Note: the PDK is modified. The flow below ran on ASAP7 with modified .lib files, in which the cells' delays, pin capacitances and power were randomly rescaled. The results are therefore not those of the original ASAP7. The other PDK files (.lef, .gds, wire RC) are unchanged.

<file path="src/rtl/coef_gather_if.sv">
// Serial coefficient stream in, packed wide word out.
// Both handshakes share one bundle; the DUT side is the slave modport.
interface coef_gather_if #(
  parameter int DATA = 32,
  parameter int PACK = 4,
  parameter int CW   = $clog2(PACK + 1)
) ();
  logic [DATA-1:0]      in_data;
  logic                 in_valid;
  logic                 in_last;
  logic                 in_ready;
  logic [DATA*PACK-1:0] out_data;
  logic [CW-1:0]        out_count;
  logic                 out_last;
  logic                 out_valid;
  logic                 out_ready;

  modport master (
    output in_data, in_valid, in_last, out_ready,
    input  in_ready, out_data, out_count, out_last, out_valid
  );

  modport slave (
    input  in_data, in_valid, in_last, out_ready,
    output in_ready, out_data, out_count, out_last, out_valid
  );
endinterface

</file>
<file path="src/rtl/coef_gather.sv">
// Gathers consecutive DATA-bit coefficients into one PACK-lane word; in_last
// closes a group early and flushes a zero-padded partial word.
module coef_gather #(
  parameter int DATA = 32,
  parameter int PACK = 4,
  parameter int CW   = $clog2(PACK + 1)
) (
  input  logic         clk,
  input  logic         reset,
  coef_gather_if.slave bus
);

  typedef enum logic {
    S_FILLING = 1'b0,
    S_DONE    = 1'b1
  } acc_state_t;

  acc_state_t                 state_q, state_d;
  logic [PACK-1:0][DATA-1:0]  acc_data_q, acc_data_d;
  logic [CW-1:0]              acc_cnt_q, acc_cnt_d;
  logic                       acc_last_q, acc_last_d;

  logic [PACK-1:0][DATA-1:0]  out_data_q, out_data_d;
  logic [CW-1:0]              out_count_q, out_count_d;
  logic                       out_last_q, out_last_d;
  logic                       out_valid_q, out_valid_d;

  logic                       acc_done;
  logic                       accept;
  logic                       xfer;
  logic [CW-1:0]              cnt_inc;
  logic                       closes;

  assign acc_done = (state_q == S_DONE);
  assign accept   = bus.in_valid && !acc_done;
  // A closed group moves out as soon as the output slot is free or draining.
  assign xfer     = acc_done && (!out_valid_q || bus.out_ready);
  assign cnt_inc  = acc_cnt_q + CW'(1);
  assign closes   = (cnt_inc == CW'(PACK)) || bus.in_last;

  // Lanes clear on transfer, so lanes beyond a partial count read as zero.
  generate
    for (genvar gi = 0; gi < PACK; gi++) begin : g_lane
      assign acc_data_d[gi] = xfer ? '0 :
                              (accept && (acc_cnt_q == CW'(gi))) ? bus.in_data :
                              acc_data_q[gi];
    end
  endgenerate

  always_comb begin
    state_d     = state_q;
    acc_cnt_d   = acc_cnt_q;
    acc_last_d  = acc_last_q;
    out_data_d  = out_data_q;
    out_count_d = out_count_q;
    out_last_d  = out_last_q;
    out_valid_d = out_valid_q;

    if (xfer) begin
      state_d     = S_FILLING;
      acc_cnt_d   = '0;
      acc_last_d  = 1'b0;
      out_data_d  = acc_data_q;
      out_count_d = acc_cnt_q;
      out_last_d  = acc_last_q;
      out_valid_d = 1'b1;
    end else begin
      if (out_valid_q && bus.out_ready) begin
        out_valid_d = 1'b0;
      end
      if (accept) begin
        acc_cnt_d = cnt_inc;
        if (closes) begin
          state_d    = S_DONE;
          acc_last_d = bus.in_last;
        end
      end
    end
  end

  always_ff @(posedge clk) begin
    if (reset) begin
      state_q     <= S_FILLING;
      acc_data_q  <= '0;
      acc_cnt_q   <= '0;
      acc_last_q  <= 1'b0;
      out_data_q  <= '0;
      out_count_q <= '0;
      out_last_q  <= 1'b0;
      out_valid_q <= 1'b0;
    end else begin
      state_q     <= state_d;
      acc_data_q  <= acc_data_d;
      acc_cnt_q   <= acc_cnt_d;
      acc_last_q  <= acc_last_d;
      out_data_q  <= out_data_d;
      out_count_q <= out_count_d;
      out_last_q  <= out_last_d;
      out_valid_q <= out_valid_d;
    end
  end

  assign bus.in_ready  = !acc_done;
  assign bus.out_data  = out_data_q;
  assign bus.out_count = out_count_q;
  assign bus.out_last  = out_last_q;
  assign bus.out_valid = out_valid_q;

endmodule

</file>
<file path="src/flat_wrapper.sv">
// flat-port wrapper written by rule: the top's interface ports become plain ports
module coef_gather_flat 
#(
  parameter int DATA = 32,
  parameter int PACK = 4,
  parameter int CW   = $clog2(PACK + 1)
)
  (clk, reset, bus_in_data, bus_in_valid, bus_in_last, bus_out_ready, bus_in_ready, bus_out_data, bus_out_count, bus_out_last, bus_out_valid);
  coef_gather_if #(.DATA(DATA), .PACK(PACK), .CW(CW)) bus_i ();
  input  logic clk;
  input  logic reset;
  input wire logic [$bits(bus_i.in_data)-1:0] bus_in_data;
  input wire logic [$bits(bus_i.in_valid)-1:0] bus_in_valid;
  input wire logic [$bits(bus_i.in_last)-1:0] bus_in_last;
  input wire logic [$bits(bus_i.out_ready)-1:0] bus_out_ready;
  output wire logic [$bits(bus_i.in_ready)-1:0] bus_in_ready;
  output wire logic [$bits(bus_i.out_data)-1:0] bus_out_data;
  output wire logic [$bits(bus_i.out_count)-1:0] bus_out_count;
  output wire logic [$bits(bus_i.out_last)-1:0] bus_out_last;
  output wire logic [$bits(bus_i.out_valid)-1:0] bus_out_valid;
  assign bus_i.in_data = bus_in_data;
  assign bus_i.in_valid = bus_in_valid;
  assign bus_i.in_last = bus_in_last;
  assign bus_i.out_ready = bus_out_ready;
  assign bus_in_ready = bus_i.in_ready;
  assign bus_out_data = bus_i.out_data;
  assign bus_out_count = bus_i.out_count;
  assign bus_out_last = bus_i.out_last;
  assign bus_out_valid = bus_i.out_valid;
  coef_gather #(.DATA(DATA), .PACK(PACK), .CW(CW)) u_core (.clk(clk), .reset(reset), .bus(bus_i));
endmodule
</file>
<file path="config.mk">
export PLATFORM = asap7
export DESIGN_NAME = coef_gather_flat
export DESIGN_NICKNAME = d
export VERILOG_FILES = /design/src/rtl/coef_gather_if.sv /design/src/rtl/coef_gather.sv /design/src/flat_wrapper.sv
export SDC_FILE = /design/constraint.sdc
export NUM_CORES = 1
export LEC_CHECK = 0
export BUFFER_PORTS_ARGS = -buffer_cell BUFx2_ASAP7_75t_R
export CORE_MARGIN = 1
export CORE_UTILIZATION = 45
export CORNER = WC
export DETAILED_ROUTE_END_ITERATION = 10
export GPL_ROUTABILITY_DRIVEN = 0
export GPL_TIMING_DRIVEN = 0
export PLACE_DENSITY = 0.66
export SLEW_MARGIN = 20
export SYNTH_ARGS = -nofsm -noshare
export SYNTH_HDL_FRONTEND = slang
export SYNTH_SLANG_ARGS = --single-unit
export WC_NLDM_LIB_FILES = /design/modified/asap7sc7p5t_AO_RVT_SS_nldm_211120.lib /design/modified/asap7sc7p5t_INVBUF_RVT_SS_nldm_220122.lib /design/modified/asap7sc7p5t_OA_RVT_SS_nldm_211120.lib /design/modified/asap7sc7p5t_SIMPLE_RVT_SS_nldm_211120.lib /design/modified/asap7sc7p5t_SEQ_RVT_SS_nldm_220123.lib
</file>
<file path="constraint.sdc">
# times in ps, capacitances in fF
create_clock -name clk -period 391 [get_ports clk]
set_input_delay 19.55 -clock clk [delete_from_list [all_inputs] [get_ports clk]]
set_output_delay 19.55 -clock clk [all_outputs]
set_load 2 [all_outputs]
</file>
<file path="asap7_excerpts/config.mk">
# Some lines of asap7/config.mk
# A value set with ?= is a default, which the design's own settings replace.
export DONT_USE_CELLS          = *x1p*_ASAP7* *xp*_ASAP7*
export DONT_USE_CELLS          += SDF* ICG*
export IO_PLACER_H             ?= M4
export IO_PLACER_V             ?= M5
export PLACE_DENSITY ?= 0.60
export MIN_ROUTING_LAYER       ?= M2
export MIN_CLK_ROUTING_LAYER   ?= M4
export MAX_ROUTING_LAYER       ?= M7
</file>
<file path="asap7_excerpts/tech.lef">
# Some lines of asap7/lef/asap7_tech_1x_201209.lef
LAYER M1
  TYPE ROUTING ;
  DIRECTION VERTICAL ;
  PITCH 0.036 ;
  WIDTH 0.018 ;
END M1
LAYER M2
  TYPE ROUTING ;
  DIRECTION HORIZONTAL ;
  WIDTH 0.018 ;
  PITCH 0.045 0.036 ;
END M2
LAYER M3
  TYPE ROUTING ;
  DIRECTION VERTICAL ;
  PITCH 0.036 ;
  WIDTH 0.018 ;
END M3
LAYER M4
  TYPE ROUTING ;
  DIRECTION HORIZONTAL ;
  PITCH 0.048 ;
  WIDTH 0.024 ;
END M4
LAYER M5
  TYPE ROUTING ;
  DIRECTION VERTICAL ;
  PITCH 0.048 ;
  WIDTH 0.024 ;
END M5
LAYER M6
  TYPE ROUTING ;
  DIRECTION HORIZONTAL ;
  PITCH 0.064 ;
  WIDTH 0.032 ;
END M6
LAYER M7
  TYPE ROUTING ;
  DIRECTION VERTICAL ;
  PITCH 0.064 ;
  WIDTH 0.032 ;
  TYPE ROUTING ;
  DIRECTION VERTICAL ;
END M7
# Some lines of asap7/lef/asap7sc7p5t_28_R_1x_220121a.lef
SITE asap7sc7p5t
  CLASS CORE ;
  SIZE 0.054 BY 0.270 ;
END asap7sc7p5t
</file>
<file path="asap7_excerpts/setRC.tcl">
# Some lines of asap7/setRC.tcl
# Resistance in kohm and capacitance in fF, per um of wire. Final timing uses extracted values instead.
set_layer_rc -layer M2 -resistance 4.62311E-02 -capacitance 1.84542E-01
set_layer_rc -layer M3 -resistance 3.63251E-02 -capacitance 1.53955E-01
set_layer_rc -layer M4 -resistance 2.03083E-02 -capacitance 1.89434E-01
set_layer_rc -layer M5 -resistance 1.93005E-02 -capacitance 1.71593E-01
set_layer_rc -layer M6 -resistance 1.18619E-02 -capacitance 1.76146E-01
set_layer_rc -layer M7 -resistance 1.25311E-02 -capacitance 1.47030E-01
set_wire_rc -signal -resistance 3.23151E-02 -capacitance 1.73323E-01
set_wire_rc -clock -resistance 5.13971E-02 -capacitance 1.44549E-01
</file>
<file path="asap7_excerpts/modified/cells.lib">
/* modified .lib (not the original values) */
/* An excerpt, not the whole library; the values are the modified ones that the flow read. It holds,
   for a selection of cell families, the type with the most instances after synthesis of run 1. Some
   cells of the worst setup path after synthesis of run 1 are included. Some of that path's arcs
   have their delay table, with only the index points near the path's slews and loads. Further
   tables are examples, with their first few index points only. Units and nominal conditions, the
   same in each file, are given once. Other cells, attributes and tables are omitted. */
/* /design/modified/asap7sc7p5t_AO_RVT_SS_nldm_211120.lib (modified) */
library (asap7sc7p5t_AO_RVT_SS_nldm_211120) {
  delay_model : table_lookup;
  capacitive_load_unit (1,ff);
  leakage_power_unit : "1pW";
  time_unit : "1ps";
  voltage_unit : "1V";
  nom_voltage : 0.63;
  lu_table_template (delay_template_7x7_x1) {
    variable_1 : input_net_transition;
    variable_2 : total_output_net_capacitance;
  }
  cell (AOI221x1_ASAP7_75t_R) {
    area : 0.20412;
    leakage_power () {
      value : 2611.65;
    }
    pin (Y) {
      direction : output;
      function : "(!A1 * !B1 * !C) + (!A1 * !B2 * !C) + (!A2 * !B1 * !C) + (!A2 * !B2 * !C)";
      max_capacitance : 46.08;
      timing () {
        related_pin : "A1";
        timing_sense : negative_unate;
        timing_type : combinational;
        cell_rise (delay_template_7x7_x1) {
          index_1 ("5, 10, 20");
          index_2 ("0.72, 1.44");
          values ( \
            "18.3322, 24.4138", \
            "19.5818, 25.6929", \
            "21.566, 27.7218" \
          );
        }
      }
    }
    pin (A1) {
      direction : input;
      capacitance : 0.615662;
    }
    pin (A2) {
      direction : input;
      capacitance : 0.581796;
    }
    pin (B1) {
      direction : input;
      capacitance : 0.6166;
    }
    pin (B2) {
      direction : input;
      capacitance : 0.586675;
    }
    pin (C) {
      direction : input;
      capacitance : 0.612466;
    }
  }
}
/* /design/modified/asap7sc7p5t_INVBUF_RVT_SS_nldm_220122.lib (modified) */
library (asap7sc7p5t_INVBUF_RVT_SS_nldm_211120) {
  lu_table_template (delay_template_7x7_x1) {
    variable_1 : input_net_transition;
    variable_2 : total_output_net_capacitance;
  }
  power_lut_template (power_template_7x7_x1) {
    variable_1 : input_transition_time;
    variable_2 : total_output_net_capacitance;
  }
  cell (BUFx2_ASAP7_75t_R) {
    area : 0.0729;
    leakage_power () {
      value : 2017.91;
    }
    pin (Y) {
      direction : output;
      function : "A";
      max_capacitance : 92.16;
      internal_power () {
        related_pin : "A";
        rise_power (power_template_7x7_x1) {
          index_1 ("5, 10, 20");
          index_2 ("1.44, 2.88");
          values ( \
            "0.178014, 0.186122", \
            "0.175553, 0.18339", \
            "0.170139, 0.176779" \
          );
        }
      }
    }
    pin (A) {
      direction : input;
      capacitance : 0.48624;
    }
  }
  cell (BUFx3_ASAP7_75t_R) {
    area : 0.08748;
    pin (Y) {
      direction : output;
      function : "A";
      max_capacitance : 92.16;
      timing () {
        related_pin : "A";
        timing_sense : positive_unate;
        timing_type : combinational;
        cell_rise (delay_template_7x7_x1) {
          index_1 ("10, 20, 40, 80");
          index_2 ("2.88, 5.76, 11.52");
          values ( \
            "25.5151, 31.8169, 43.7108", \
            "29.0245, 35.3176, 47.2073", \
            "35.3681, 41.6329, 53.5141", \
            "44.6342, 51.0646, 63.0366" \
          );
        }
      }
    }
    pin (A) {
      direction : input;
      capacitance : 0.564199;
    }
  }
  cell (INVx1_ASAP7_75t_R) {
    area : 0.04374;
    leakage_power () {
      value : 1180.95;
    }
    pin (Y) {
      direction : output;
      function : "!A";
      max_capacitance : 46.08;
      timing () {
        related_pin : "A";
        timing_sense : negative_unate;
        timing_type : combinational;
        cell_rise (delay_template_7x7_x1) {
          index_1 ("5, 10, 20");
          index_2 ("0.72, 1.44, 2.88");
          values ( \
            "8.64435, 12.7223, 20.7745", \
            "10.1838, 14.2898, 22.3513", \
            "13.2327, 17.4251, 25.5046" \
          );
        }
      }
    }
    pin (A) {
      direction : input;
      capacitance : 0.387773;
    }
  }
}
/* /design/modified/asap7sc7p5t_OA_RVT_SS_nldm_211120.lib (modified) */
library (asap7sc7p5t_OA_RVT_SS_nldm_211120) {
  lu_table_template (delay_template_7x7_x1) {
    variable_1 : input_net_transition;
    variable_2 : total_output_net_capacitance;
  }
  power_lut_template (power_template_7x7_x1) {
    variable_1 : input_transition_time;
    variable_2 : total_output_net_capacitance;
  }
  cell (OA211x2_ASAP7_75t_R) {
    area : 0.11664;
    leakage_power () {
      value : 2648.77;
    }
    pin (Y) {
      direction : output;
      function : "(A1 * B * C) + (A2 * B * C)";
      max_capacitance : 92.16;
      timing () {
        related_pin : "A2";
        timing_sense : positive_unate;
        timing_type : combinational;
        cell_rise (delay_template_7x7_x1) {
          index_1 ("10, 20, 40");
          index_2 ("1.44, 2.88");
          values ( \
            "52.9349, 61.8104", \
            "56.9112, 65.7815", \
            "65.5176, 74.3643" \
          );
        }
      }
      internal_power () {
        related_pin : "C";
        when : "(!A1 * A2 * B)";
        rise_power (power_template_7x7_x1) {
          index_1 ("5, 10");
          index_2 ("1.44, 2.88");
          values ( \
            "0.200444, 0.205696", \
            "0.199501, 0.204769" \
          );
        }
      }
    }
    pin (A1) {
      direction : input;
      capacitance : 0.438942;
    }
    pin (A2) {
      direction : input;
      capacitance : 0.466961;
    }
    pin (B) {
      direction : input;
      capacitance : 0.353994;
    }
    pin (C) {
      direction : input;
      capacitance : 0.363901;
    }
  }
}
/* /design/modified/asap7sc7p5t_SIMPLE_RVT_SS_nldm_211120.lib (modified) */
library (asap7sc7p5t_SIMPLE_RVT_SS_nldm_211120) {
  lu_table_template (delay_template_7x7_x1) {
    variable_1 : input_net_transition;
    variable_2 : total_output_net_capacitance;
  }
  cell (AND5x1_ASAP7_75t_R) {
    area : 0.11664;
    leakage_power () {
      value : 1957.7;
    }
    pin (Y) {
      direction : output;
      function : "(A * B * C * D * E)";
      max_capacitance : 368.64;
      timing () {
        related_pin : "A";
        timing_sense : positive_unate;
        timing_type : combinational;
        cell_rise (delay_template_7x7_x1) {
          index_1 ("20, 40, 80");
          index_2 ("5.76, 11.52, 23.04");
          values ( \
            "73.4688, 105.224, 167.315", \
            "78.0946, 109.843, 171.935", \
            "86.5637, 118.32, 180.443" \
          );
        }
      }
    }
    pin (A) {
      direction : input;
      capacitance : 0.317476;
    }
    pin (B) {
      direction : input;
      capacitance : 0.285837;
    }
    pin (C) {
      direction : input;
      capacitance : 0.284963;
    }
    pin (D) {
      direction : input;
      capacitance : 0.284773;
    }
    pin (E) {
      direction : input;
      capacitance : 0.309866;
    }
  }
  cell (NAND2x1_ASAP7_75t_R) {
    area : 0.08748;
    leakage_power () {
      value : 1407.46;
    }
    pin (Y) {
      direction : output;
      function : "(!A) + (!B)";
      max_capacitance : 46.08;
      timing () {
        related_pin : "A";
        timing_sense : negative_unate;
        timing_type : combinational;
        cell_rise (delay_template_7x7_x1) {
          index_1 ("5, 10");
          index_2 ("0.72, 1.44");
          values ( \
            "18.1154, 23.8596", \
            "20.1053, 25.8988" \
          );
        }
      }
    }
    pin (A) {
      direction : input;
      capacitance : 0.73067;
    }
    pin (B) {
      direction : input;
      capacitance : 0.730311;
    }
  }
  cell (NOR2x1_ASAP7_75t_R) {
    area : 0.08748;
    leakage_power () {
      value : 1352.53;
    }
    pin (Y) {
      direction : output;
      function : "(!A * !B)";
      max_capacitance : 46.08;
      timing () {
        related_pin : "A";
        timing_sense : negative_unate;
        timing_type : combinational;
        cell_rise (delay_template_7x7_x1) {
          index_1 ("5, 10");
          index_2 ("0.72, 1.44");
          values ( \
            "9.76129, 13.0164", \
            "10.9038, 14.183" \
          );
        }
      }
    }
    pin (A) {
      direction : input;
      capacitance : 0.789772;
    }
    pin (B) {
      direction : input;
      capacitance : 0.802749;
    }
  }
  cell (OR3x1_ASAP7_75t_R) {
    area : 0.08748;
    leakage_power () {
      value : 2211.2;
    }
    pin (Y) {
      direction : output;
      function : "(A) + (B) + (C)";
      max_capacitance : 46.08;
      timing () {
        related_pin : "A";
        timing_sense : positive_unate;
        timing_type : combinational;
        cell_rise (delay_template_7x7_x1) {
          index_1 ("5, 10, 20");
          index_2 ("0.72, 1.44, 2.88");
          values ( \
            "17.3257, 21.7149, 30.1256", \
            "18.8964, 23.3072, 31.7575", \
            "22.0288, 26.4162, 34.7704" \
          );
        }
      }
    }
    pin (A) {
      direction : input;
      capacitance : 0.52172;
    }
    pin (B) {
      direction : input;
      capacitance : 0.485358;
    }
    pin (C) {
      direction : input;
      capacitance : 0.485853;
    }
  }
  cell (XNOR2x2_ASAP7_75t_R) {
    area : 0.16038;
    leakage_power () {
      value : 4460.75;
    }
    pin (Y) {
      direction : output;
      function : "(A * B) + (!A * !B)";
      max_capacitance : 92.16;
      timing () {
        related_pin : "A";
        timing_sense : positive_unate;
        timing_type : combinational;
        when : "B";
        cell_rise (delay_template_7x7_x1) {
          index_1 ("5, 10, 20");
          index_2 ("1.44, 2.88, 5.76");
          values ( \
            "43.8272, 51.9156, 65.8908", \
            "45.6461, 53.7373, 67.7139", \
            "49.2309, 57.3073, 71.2882" \
          );
        }
      }
    }
    pin (A) {
      direction : input;
      capacitance : 0.676643;
    }
    pin (B) {
      direction : input;
      capacitance : 0.644093;
    }
  }
}
/* /design/modified/asap7sc7p5t_SEQ_RVT_SS_nldm_220123.lib (modified) */
library (asap7sc7p5t_SEQ_RVT_SS_nldm_220123) {
  lu_table_template (delay_template_7x7) {
    variable_1 : input_net_transition;
    variable_2 : total_output_net_capacitance;
  }
  power_lut_template (passive_power_template_7x1) {
    variable_1 : input_transition_time;
  }
  cell (DFFHQNx1_ASAP7_75t_R) {
    area : 0.2916;
    leakage_power () {
      value : 3431.58;
    }
    pin (QN) {
      direction : output;
      function : "IQN";
      max_capacitance : 46.08;
      timing () {
        related_pin : "CLK";
        timing_sense : non_unate;
        timing_type : rising_edge;
        cell_rise (delay_template_7x7) {
          index_1 ("5, 10");
          index_2 ("1.44, 2.88, 5.76");
          values ( \
            "59.6971, 69.4565, 85.9232", \
            "61.1025, 70.8665, 87.3304" \
          );
        }
      }
    }
    pin (CLK) {
      direction : input;
      capacitance : 0.290315;
      internal_power () {
        when : "(!D * !QN)";
        fall_power (passive_power_template_7x1) {
          index_1 ("5, 10, 20");
          values ( \
            "0.464841, 0.462675, 0.458455" \
          );
        }
      }
    }
    pin (D) {
      direction : input;
      capacitance : 0.341072;
    }
    ff (IQN,IQNN) {
      clocked_on : "CLK";
      next_state : "!D";
    }
  }
}
</file>
The following results are with the modified .lib, not the original.
# == Cells and area after synthesis of run 1, for the excerpt's cell types ==
# synth_cell_usage
lib_cell,n,area_um2
INVx1,267,11.679
DFFHQNx1,266,77.566
BUFx2,226,16.475
OA211x2,197,22.978
OR3x1,133,11.635
AOI221x1,64,13.064
BUFx3,40,3.499
NOR2x1,33,2.887
AND5x1,2,0.233
NAND2x1,2,0.175
XNOR2x2,1,0.160
types not in the excerpt (15),124,14.288
total,1355,174.639

# == Slew, load and delay along the worst setup path after synthesis of run 1 ==
# No wires, ideal clock.
# synth_path_start
kind,register -> register
launch_clock_arrival_ps,0.0
# synth_arcs
lib_cell,arc,edges,input_transition_ps,fanout,load_cap_fF,cell_delay_ps
DFFHQNx1,CLK->QN,rise->rise,0.0,2,3.07,69.2
BUFx6f,A->Y,rise->rise,47.9,8,6.09,36.4
BUFx3,A->Y,rise->rise,20.4,10,5.16,34.1
AND5x1,A->Y,rise->rise,28.8,5,2.63,58.2
BUFx3,A->Y,rise->rise,43.5,10,4.67,40.1
OA211x2,A2->Y,rise->rise,27.3,1,1.07,57.8
BUFx6f,A->Y,rise->rise,27.5,1,0.34,23.7
# synth_path_end
t_arrival_ps,319.5
required_ps,370.2
setup_slack_ps,50.7

The following results are with the modified .lib, not the original.
==> results_dict.tcl, run 1 <==
set metrics [dict create \
    relSlewSlack_pct 68.8 \
    crit_path_max_fanout 10 \
    startpoint_type "register" \
    routed_via_density 6.88 \
    crit_start "u_core.acc_done$_SDFFE_PP0P_" \
    drv_cap 0 \
    period_minus_slack_ps 373 \
    num_antenna_cells 0 \
    fin_tns_setup_ps 0 \
    tightest_slew_ps 99.9 \
    cpMostUsedCell "BUFx2" \
    fin_area_sq_um 209 \
    highest_layer "M5" \
    power.leakage_nw 3610 \
    setup_viol 0 \
    hold_viol 0 \
    netlist_area_sq_um 175 \
    portBuffers 170 \
    r2r_start "u_core.acc_done$_SDFFE_PP0P_" \
    timing.critical_path.buf_inv 4 \
    boundaryPins 171 \
    drt_iter0_markers 283 \
    yosysSeqAreaShare_pct 44.4 \
    crit_slowest_cell "DFFHQNx1" \
    crit_type "reg -> reg" \
    period_share_pct 95.3 \
    slew_violations 0 \
    synthFlopType "DFFHQNx1" \
    clk_latency_ps 140 \
    synth_most_common_cell "INVx1" \
    post_drt_wl_per_cell_um 2.26 \
    grt_start_max_net_pins 15 \
    crit_chain "BUFx6f, NOR2x1, BUFx3, BUFx2, OA211x2, BUFx2" \
    synth_area_leader_cell "DFFHQNx1" \
    wl_m2_um 1640 \
    die_area_sq_um 471 \
    yosys_warnings 1 \
    worstHoldStart "bus_in_last" \
    grt_pass1_vias 11500 \
    wl_m4_um 382 \
    fmax_mhz 2680 \
    synth_top_area_share_pct 44.4 \
    core-area_sq_um 382 \
    cts_sinks 266 \
    avgSynthCellArea_sq_um 0.129 \
    netlist_instances 1355 \
    synthToLayoutAreaGrowth_pct 19.5 \
    fill_cells 2030 \
    grt_usage_pct 10.5 \
    ys_types 26 \
    dpl-instance-area_sq_um 191 \
    clock-root-buffer "BUFx4" \
    netlist_top_cells_count "INVx1 (267), DFFHQNx1 (266), BUFx2 (226), OA211x2 (197), OR3x1 (133)" \
    clkTransAtPathRegs_ps 21 \
    wl_m3_um 2030 \
    rows 72 \
    die_w_um 21.7 \
    start_util_pct 45.7 \
    cpPeakStageDelay_ps 69 \
    dr_total_vias 12800 \
    drive_above_1_share_pct 52.7 \
    synthTopCellsByArea "DFFHQNx1 (44%), OA211x2 (13%), BUFx2 (9.4%)" \
    syn_nets 1392 \
    cts_buffer_depth 3 \
    finClkSkew_ps 11.9 \
    die_height_um 21.7 \
    outcome "completed" \
    grt_pass1_wl_um 6370 \
    hp-class "in -> reg" \
    dp_hpwl_um 3080 \
    critical-path-top-delay-family "buffers and inverters" \
    dr.pass1.iters 4 \
    cts_tree "built" \
    endpoint_kind "register" \
    wl_um 4220 \
    rsz0062_at_grt "no" \
    crit_required_ps 508 \
    async_reset_ff_share_pct 0 \
    fin_nets 1736 \
    drc 0 \
    ys_ff_latch 266 \
    cts_made_buffers 29 \
    ant_nets 0 \
    htreeDepth 1 \
    grt_overflow 0 \
    peakVddDrop_v 0.00228 \
    cp.arrival_ps 490 \
    power_density_mw_per_mm2 7520 \
]
## worst register-to-register path, delay by kind of cell (launching register included)
kind                   cells  stage delay, ps
buffers and inverters      4             182
AND/OR/NAND/NOR            1              32
AO/OA/AOI/OAI              1              67
flip-flops                 1              69
## per-layer routing
metal / track usage [%] / vias up
M3: 21.5 / 710
M5: 2.63 / 0
M2: 24.3 / 6945
M6: 0 / 0
M7: 0 / -
M4: 2.91 / 169
M1: - / 5004
## path summary, 6_finish.rpt
kind / end / depth (start not counted) / slack, ps
worst min register to register: u_core.acc_data_q[74]$_SDFFE_PP0P_ / 1 / 61
worst min-delay path: u_core.acc_last_q$_SDFFE_PP0P_ / 5 / 8
worst max-delay path: u_core.bus.out_data[102]$_SDFFE_PP0P_ / 6 / 18
worst max register to register: u_core.bus.out_data[102]$_SDFFE_PP0P_ / 6 / 18
## registers in the layout (all words and copies together) (netlist names)
name / cells
u_core.acc_last_q: 1
u_core.bus.out_data: 128
u_core.bus.out_last: 1
u_core.acc_data_q: 128
u_core.bus.out_valid: 1
u_core.bus.out_count: 3
u_core.acc_cnt_q: 3
u_core.acc_done: 1
## final cells by class
| type | instances | area (sq um) | share of cell area, % |
|---|---|---|---|
| plain buffers | 307 | 25.9 | 12.4 |
| clock buffers | 45 | 6.46 | 3.09 |
| flip-flops and latches | 266 | 77.6 | 37.2 |
| inverters | 268 | 11.7 | 5.62 |
| clock inverters | 8 | 0.394 | 0.189 |
| well taps | 144 | 4.20 | 2.01 |
| multi-input cells | 514 | 59.6 | 28.6 |
| repair buffers | 313 | 22.8 | 10.9 |
## power by group
part	internal (W)	total (W)	switching, W	leakage [nW]
Sequential	0.000725	0.000735	0.00000892	762
Combinational	0.000208	0.000353	0.000142	2710
Clock	0.000311	0.000483	0.000171	131
## cell families (layout without fill, tap and decap cells)
group                  count (synthesis)  in the layout  synth area share [%]
XOR/XNOR                               1              1                0.0918
flip-flops                           266            266                  44.4
buffers and inverters                575            941                  21.5
AO/OA/AOI/OAI                        271            271                  21.3
AND/OR/NAND/NOR                      242            242                  12.6
## cell usage in the layout, fill, tap and decap left out, types with 2 or more instances in the layout
cell / instances
INVx1: 274
DFFHQNx1: 266
BUFx2: 537
BUFx8: 26
NOR2x1: 33
AND4x1: 2
NAND2x1: 2
BUFx4f: 11
OAI21x1: 3
BUFx4: 3
AOI21x1: 3
BUFx3: 50
OR4x1: 32
BUFx6f: 38
OR2x2: 33
OA21x2: 3
OR3x1: 133
AOI221x1: 64
OA211x2: 197
## stage by stage
stage          setup WS (ps)  utilization (%)  power, W  hold slack (ps)  std cells
6_report                18.4             54.6   0.00157             7.96       1865
3_5_place_dp            9.44             50.0   0.00109             57.1       1669
3_3_place_gp            5.46             50.0   0.00109             55.5       1669
4_1_cts                 1.86             54.4   0.00157            0.265       1855
5_1_grt                 5.97             54.6   0.00161            0.431       1865
2_1_floorplan           50.7                -   0.00101             29.0       1355
## what timing repair did
action,in CTS,in global routing
endpoints found under the hold margin,112,19
setup buffers,0,0
gates resized for setup,0,4
setup endpoints to repair,0,103
hold buffers,133,10
No activity file was read; power rests on OpenSTA's default activity.
==> inputs of run 2 (changes only) <==
--- a/config.mk
+++ b/config.mk
@@ -5,14 +5,13 @@
 export SDC_FILE = /design/constraint.sdc
 export NUM_CORES = 1
 export LEC_CHECK = 0
-export BUFFER_PORTS_ARGS = -buffer_cell BUFx2_ASAP7_75t_R
 export CORE_MARGIN = 1
 export CORE_UTILIZATION = 45
 export CORNER = WC
 export DETAILED_ROUTE_END_ITERATION = 10
+export DONT_BUFFER_PORTS = 1
 export GPL_ROUTABILITY_DRIVEN = 0
 export GPL_TIMING_DRIVEN = 0
-export PLACE_DENSITY = 0.66
 export SLEW_MARGIN = 20
 export SYNTH_ARGS = -nofsm -noshare
 export SYNTH_HDL_FRONTEND = slang
==> constraint.sdc (replaced) <==
# times in ps, capacitances in fF
create_clock -name clk -period 391 [get_ports clk]
set_input_delay 97.75 -clock clk [delete_from_list [all_inputs] [get_ports clk]]
set_output_delay 97.75 -clock clk [all_outputs]
set_load 2 [all_outputs]
The following results are with the modified .lib, not the original.
==> run 2 against run 1 <==
Total power fell by 2.6%. Worst hold slack better by 0.58 ps. Largest power group unchanged. Critical path depth stayed put. Sequential share of layout area increased by 3.4 points. Count of clock-buffer cells in the layout decreased by 1. Critical path type unchanged. Clock skew down 0.37 ps. First-iteration DRC count down 19%. Final area shrank 8.5%. Final cell count is 13% lower. Sequential power hardly changed. Core utilization down 4.6 points. Via count decreased by 8.4%.
==> results_dict.tcl, run 2 (synthesis gave the netlist of run 1 again) <==
set metrics [dict create \
    endpoint_kind "register" \
    cts_buffer_depth 3 \
    cp.arrival_ps 507 \
    finClkSkew_ps 11.5 \
    fin_nets 1492 \
    dpl-instance-area_sq_um 179 \
    grt_overflow 0 \
    p_total_w 0.00153 \
    power_density_mw_per_mm2 8000 \
    dr_total_vias 11800 \
    post_drt_wl_per_cell_um 2.63 \
    fill_cells 2041 \
    wl_m4_um 377 \
    p_int_w 0.00121 \
    drv_cap 0 \
    die_w_um 21.7 \
    drc 0 \
    grt_pass1_vias 10200 \
    cts_tree "built" \
    final_util_pct 50.0 \
    num_antenna_cells 0 \
    cts_made_buffers 30 \
    fin_tns_setup_ps 0 \
    clkPwrFrac_pct 32.1 \
    clk_latency_ps 140 \
    combPwrFrac_pct 19.9 \
    drive_above_1_share_pct 44.8 \
    crit_path_max_fanout 10 \
    crit_type "reg -> reg" \
    layout_common_cells "BUFx2 (288), INVx1 (273), DFFHQNx1 (266)" \
    start_util_pct 45.7 \
    rrSetupSlack_ps 11 \
    layout_commonest_cell "BUFx2" \
    clkTransAtPathRegs_ps 20 \
    clock-root-buffer "BUFx4" \
    rows 72 \
    boundaryPins 171 \
    period_minus_slack_ps 380 \
    wl_m2_um 1600 \
    fin_area_sq_um 191 \
    grt_pass1_wl_um 6080 \
    period_share_pct 97.1 \
    routed_via_density 7.26 \
    core-area_sq_um 382 \
    wl_um 4260 \
    slew_violations 0 \
    relSlewSlack_pct 67.2 \
    cts_sinks 266 \
    drt_iter0_markers 228 \
    p_sw_w 0.000311 \
    setup_viol 0 \
    htreeDepth 1 \
    die_area_sq_um 471 \
    crit_required_ps 519 \
    wl_m3_um 2030 \
    synthToLayoutAreaGrowth_pct 9.42 \
    outcome "completed" \
    ant_nets 0 \
    peakVddDrop_v 0.00237 \
    grt_usage_pct 10.4 \
    seqPwrFrac_pct 48.1 \
    power.leakage_nw 3190 \
    grt_start_max_net_pins 15 \
    fmax_mhz 2630 \
    hold_ws_ps 8.55 \
    dp_hpwl_um 3060 \
    hold_viol 0 \
    die_height_um 21.7 \
    portBuffers 0 \
    tightest_slew_ps 105 \
    hp-class "in -> reg" \
    p_sw_share_pct 20.3 \
    rsz0062_at_grt "no" \
    dr.pass1.iters 4 \
    startpoint_type "register" \
]
## run 2: changes by cell type in the layout (fill, tap and decap cells not counted)
cell | before | now
BUFx4f | 11 | 10
BUFx6f | 38 | 40
INVx5 | 0 | 1
INVx1 | 274 | 273
BUFx2 | 537 | 288
INVx4 | 1 | 0
BUFx8 | 26 | 28
## run 2: cell type report
class | count | area [sq um] | area share, %
sequential | 266 | 77.6 | 40.6
multi-input combinational | 514 | 59.6 | 31.2
buffer | 307 | 26.1 | 13.6
clock inverter | 7 | 0.365 | 0.191
timing repair buffer | 68 | 4.97 | 2.60
inverter | 268 | 11.7 | 6.14
tap | 144 | 4.20 | 2.20
clock buffer | 44 | 6.55 | 3.43
## run 2: what timing repair did
| item | in CTS | in global routing |
|---|---|---|
| setup buffers | 0 | 1 |
| hold buffers | 45 | 22 |
| gates resized for setup | 4 | 6 |
| endpoints found under the hold margin | 65 | 30 |
| setup endpoints to repair | 110 | 83 |
| pin swaps | 0 | 0 |
## run 2: worst paths after layout
path,cells after the start,from,to
setup / recovery,6,u_core.acc_done$_SDFFE_PP0P_,u_core.acc_data_q[55]$_SDFFE_PP0P_
hold / removal,3,bus_in_data[21],u_core.acc_data_q[117]$_SDFFE_PP0P_
setup reg to reg,6,u_core.acc_done$_SDFFE_PP0P_,u_core.acc_data_q[55]$_SDFFE_PP0P_
hold reg to reg,1,u_core.acc_data_q[84]$_SDFFE_PP0P_,u_core.acc_data_q[84]$_SDFFE_PP0P_
## run 2: per-layer routing
| metal | global-route usage (%) | share of wire, % |
|---|---|---|
| M7 | 0 | 0 |
| M6 | 0 | 0 |
| M5 | 3.25 | 5.8 |
| M4 | 3.61 | 8.9 |
| M3 | 21.1 | 48 |
| M2 | 22.6 | 38 |
## run 2: through the flow
step / cells / setup slack [ps]
2_1_floorplan: 1355 / 45.7
3_3_place_gp: 1499 / -31.1
6_report: 1618 / 11.4
3_5_place_dp: 1499 / -29.9
4_1_cts: 1595 / 4.78
5_1_grt: 1618 / 0.0531
## run 2: worst max-delay path, cell delays in order, from the launching register on
cell and delay (ps):
DFFHQNx1 81, BUFx6f 41, OA21x2 64, BUFx6f 38, BUFx6f 30, OA211x2 80, BUFx6f 28
## run 2: power groups by stage
| stage | Combinational [W] | Sequential (W) | Clock [W] |
|---|---|---|---|
| after floorplan | 0.000257 | 0.000754 | 0 |
| after global routing | 0.000317 | 0.000736 | 0.000516 |
| final | 0.000304 | 0.000735 | 0.000490 |
| after CTS | 0.000299 | 0.000735 | 0.000495 |
| after global placement | 0.000286 | 0.000755 | 0 |
| after detailed placement | 0.000288 | 0.000755 | 0 |
==> inputs of run 3 (changes only) <==
--- a/config.mk
+++ b/config.mk
@@ -12,6 +12,7 @@
 export DONT_BUFFER_PORTS = 1
 export GPL_ROUTABILITY_DRIVEN = 0
 export GPL_TIMING_DRIVEN = 0
+export PLACE_DENSITY = 0.58
 export SLEW_MARGIN = 20
 export SYNTH_ARGS = -nofsm -noshare
 export SYNTH_HDL_FRONTEND = slang
The following results are with the modified .lib, not the original.
==> run 3 against run 2 <==
Sequential share of layout area is 0.074 points lower. Critical path type unchanged. Clock power is 5.1% lower. Combinational power barely moved. Register-to-register slack is essentially flat. Critical path depth unchanged. Non-clock buffer count increased by 6. Core utilization up 0.092 points. Worst setup slack got worse by 1.5 ps. Largest cell class unchanged. Final cell count rose by 0.49%. Die area stayed put. Critical endpoint is now u_core.acc_data_q[57]$_SDFFE_PP0P_. Routed wire length rose by 0.40%.
==> results_dict.tcl, run 3 (synthesis gave the netlist of run 1 again) <==
set metrics [dict create \
    hp-class "in -> reg" \
    drive_above_1_share_pct 44.7 \
    grt_usage_pct 10.4 \
    power_density_mw_per_mm2 7850 \
    dr_total_vias 11700 \
    layout_common_cells "BUFx2 (294), INVx1 (280), DFFHQNx1 (266)" \
    cts_buffer_depth 3 \
    reg2regPathDepth 6 \
    core-area_sq_um 382 \
    crit_type "reg -> reg" \
    crit_start "u_core.acc_done$_SDFFE_PP0P_" \
    htreeDepth 1 \
    grt_start_max_net_pins 15 \
    dr.pass1.iters 3 \
    crit_required_ps 519 \
    fmax_mhz 2620 \
    die_height_um 21.7 \
    finClkSkew_ps 10.8 \
    setup_viol 0 \
    power.leakage_nw 3190 \
    cts_setup_buffers 0 \
    final-seq-area_sq_um 77.6 \
    post_drt_wl_per_cell_um 2.63 \
    cts_made_buffers 30 \
    period_minus_slack_ps 381 \
    boundaryPins 171 \
    endpoint_kind "register" \
    fin_tns_setup_ps 0 \
    clock-root-buffer "BUFx4" \
    fin_area_sq_um 191 \
    cp.arrival_ps 509 \
    peakVddDrop_v 0.00288 \
    clkTransAtPathRegs_ps 21 \
    grt_overflow 0 \
    wl_um 4270 \
    critPathCapture "u_core.acc_data_q[57]$_SDFFE_PP0P_" \
    die_w_um 21.7 \
    hold_viol 0 \
    outcome "completed" \
    wl_m3_um 2060 \
    dp_hpwl_um 3070 \
    synthToLayoutAreaGrowth_pct 9.62 \
    rr_endpoint "u_core.acc_data_q[57]$_SDFFE_PP0P_" \
    fin_nets 1498 \
    cts_sinks 266 \
    portBuffers 0 \
    die_area_sq_um 471 \
    dpl-instance-area_sq_um 179 \
    cts_tree "built" \
    dp_cells 1499 \
    drc 0 \
    multi_input_area_sq_um 59.6 \
    r2r_start "u_core.acc_done$_SDFFE_PP0P_" \
    clk_latency_ps 139 \
    routed_via_density 7.22 \
    grt_pass1_wl_um 6060 \
    fill_cells 2017 \
    slew_violations 0 \
    hold_ws_ps 11.4 \
    final_cells 1626 \
    period_share_pct 97.5 \
    wl_m2_um 1600 \
    drv_cap 0 \
    worstHoldStart "bus_in_valid" \
    tightest_slew_ps 107 \
    grt_pass1_vias 10000 \
    startpoint_type "register" \
    relSlewSlack_pct 66.7 \
    rows 72 \
    rsz0062_at_grt "no" \
    layout_commonest_cell "BUFx2" \
    ant_nets 0 \
    crit_path_max_fanout 10 \
    drt_iter0_markers 273 \
    rrSetupSlack_ps 10 \
    num_antenna_cells 0 \
    start_util_pct 45.7 \
    wl_m4_um 404 \
]
[run 3: changes by cell type in the layout (fill, tap and decap cells not counted), sizes merged]
cell	before	now
INV	275	283
BUF	419	418
CKINVDC	0	1
[run 3: critical path: stages, from the launching register on]
cell	delay, ps
DFFHQNx1	83
BUFx6f	42
NAND3x2	25
BUFx2	48
OR4x1	61
OA211x2	78
BUFx2	30
[run 3: how the worst min path moves through the flow]
stage	end	slack [ps]	cells after the start
finish	u_core.acc_done$_SDFFE_PP0P_	11	4
global route	u_core.acc_done$_SDFFE_PP0P_	2	4
CTS	u_core.acc_data_q[98]$_SDFFE_PP0P_	0.1	3
detailed placement	u_core.acc_data_q[94]$_SDFFE_PP0P_	61	1
global placement	u_core.acc_data_q[94]$_SDFFE_PP0P_	62	1
floorplan	u_core.acc_data_q[64]$_SDFFE_PP0P_	59	1
[run 3: repair_timing]
item	CTS	global route
hold buffers	42	32
endpoints found under the hold margin	65	52
resized for setup	4	6
setup endpoints to repair	110	98
[run 3: layer usage]
| metal | global-route usage, % | up-vias | part of all wire (%) |
|---|---|---|---|
| M7 | 0 | - | 0 |
| M6 | 0 | 0 | 0 |
| M5 | 3.09 | 2 | 4.9 |
| M4 | 3.59 | 179 | 9.5 |
| M3 | 21.1 | 629 | 48 |
| M2 | 22.9 | 6397 | 37 |
| M1 | - | 4526 | - |
[run 3: cell type report]
| cell class | instances | share of cell area [%] |
|---|---|---|
| Clock buffer | 37 | 3.02 |
| Timing Repair Buffer | 74 | 2.82 |
| Clock inverter | 16 | 0.556 |
| Tap cell | 144 | 2.19 |
| Inverter | 268 | 6.13 |
| Buffer | 307 | 13.6 |
| Sequential cell | 266 | 40.5 |
| Multi-Input combinational cell | 514 | 31.2 |
[run 3: power breakdown]
part	internal (W)	switching, W
sequential	0.000725	0.00000903
clock	0.000292	0.000173
combinational	0.000172	0.000130
[run 3: metrics by stage]
stage	worst slack, ps	total power (W)	utilization, %
detailed placement	-29.1	0.00104	46.8
global placement	-31.1	0.00104	46.8
finish	9.93	0.00150	50.1
CTS	1.60	0.00150	49.5
global route	0.596	0.00155	50.1
floorplan	45.7	0.00101	-
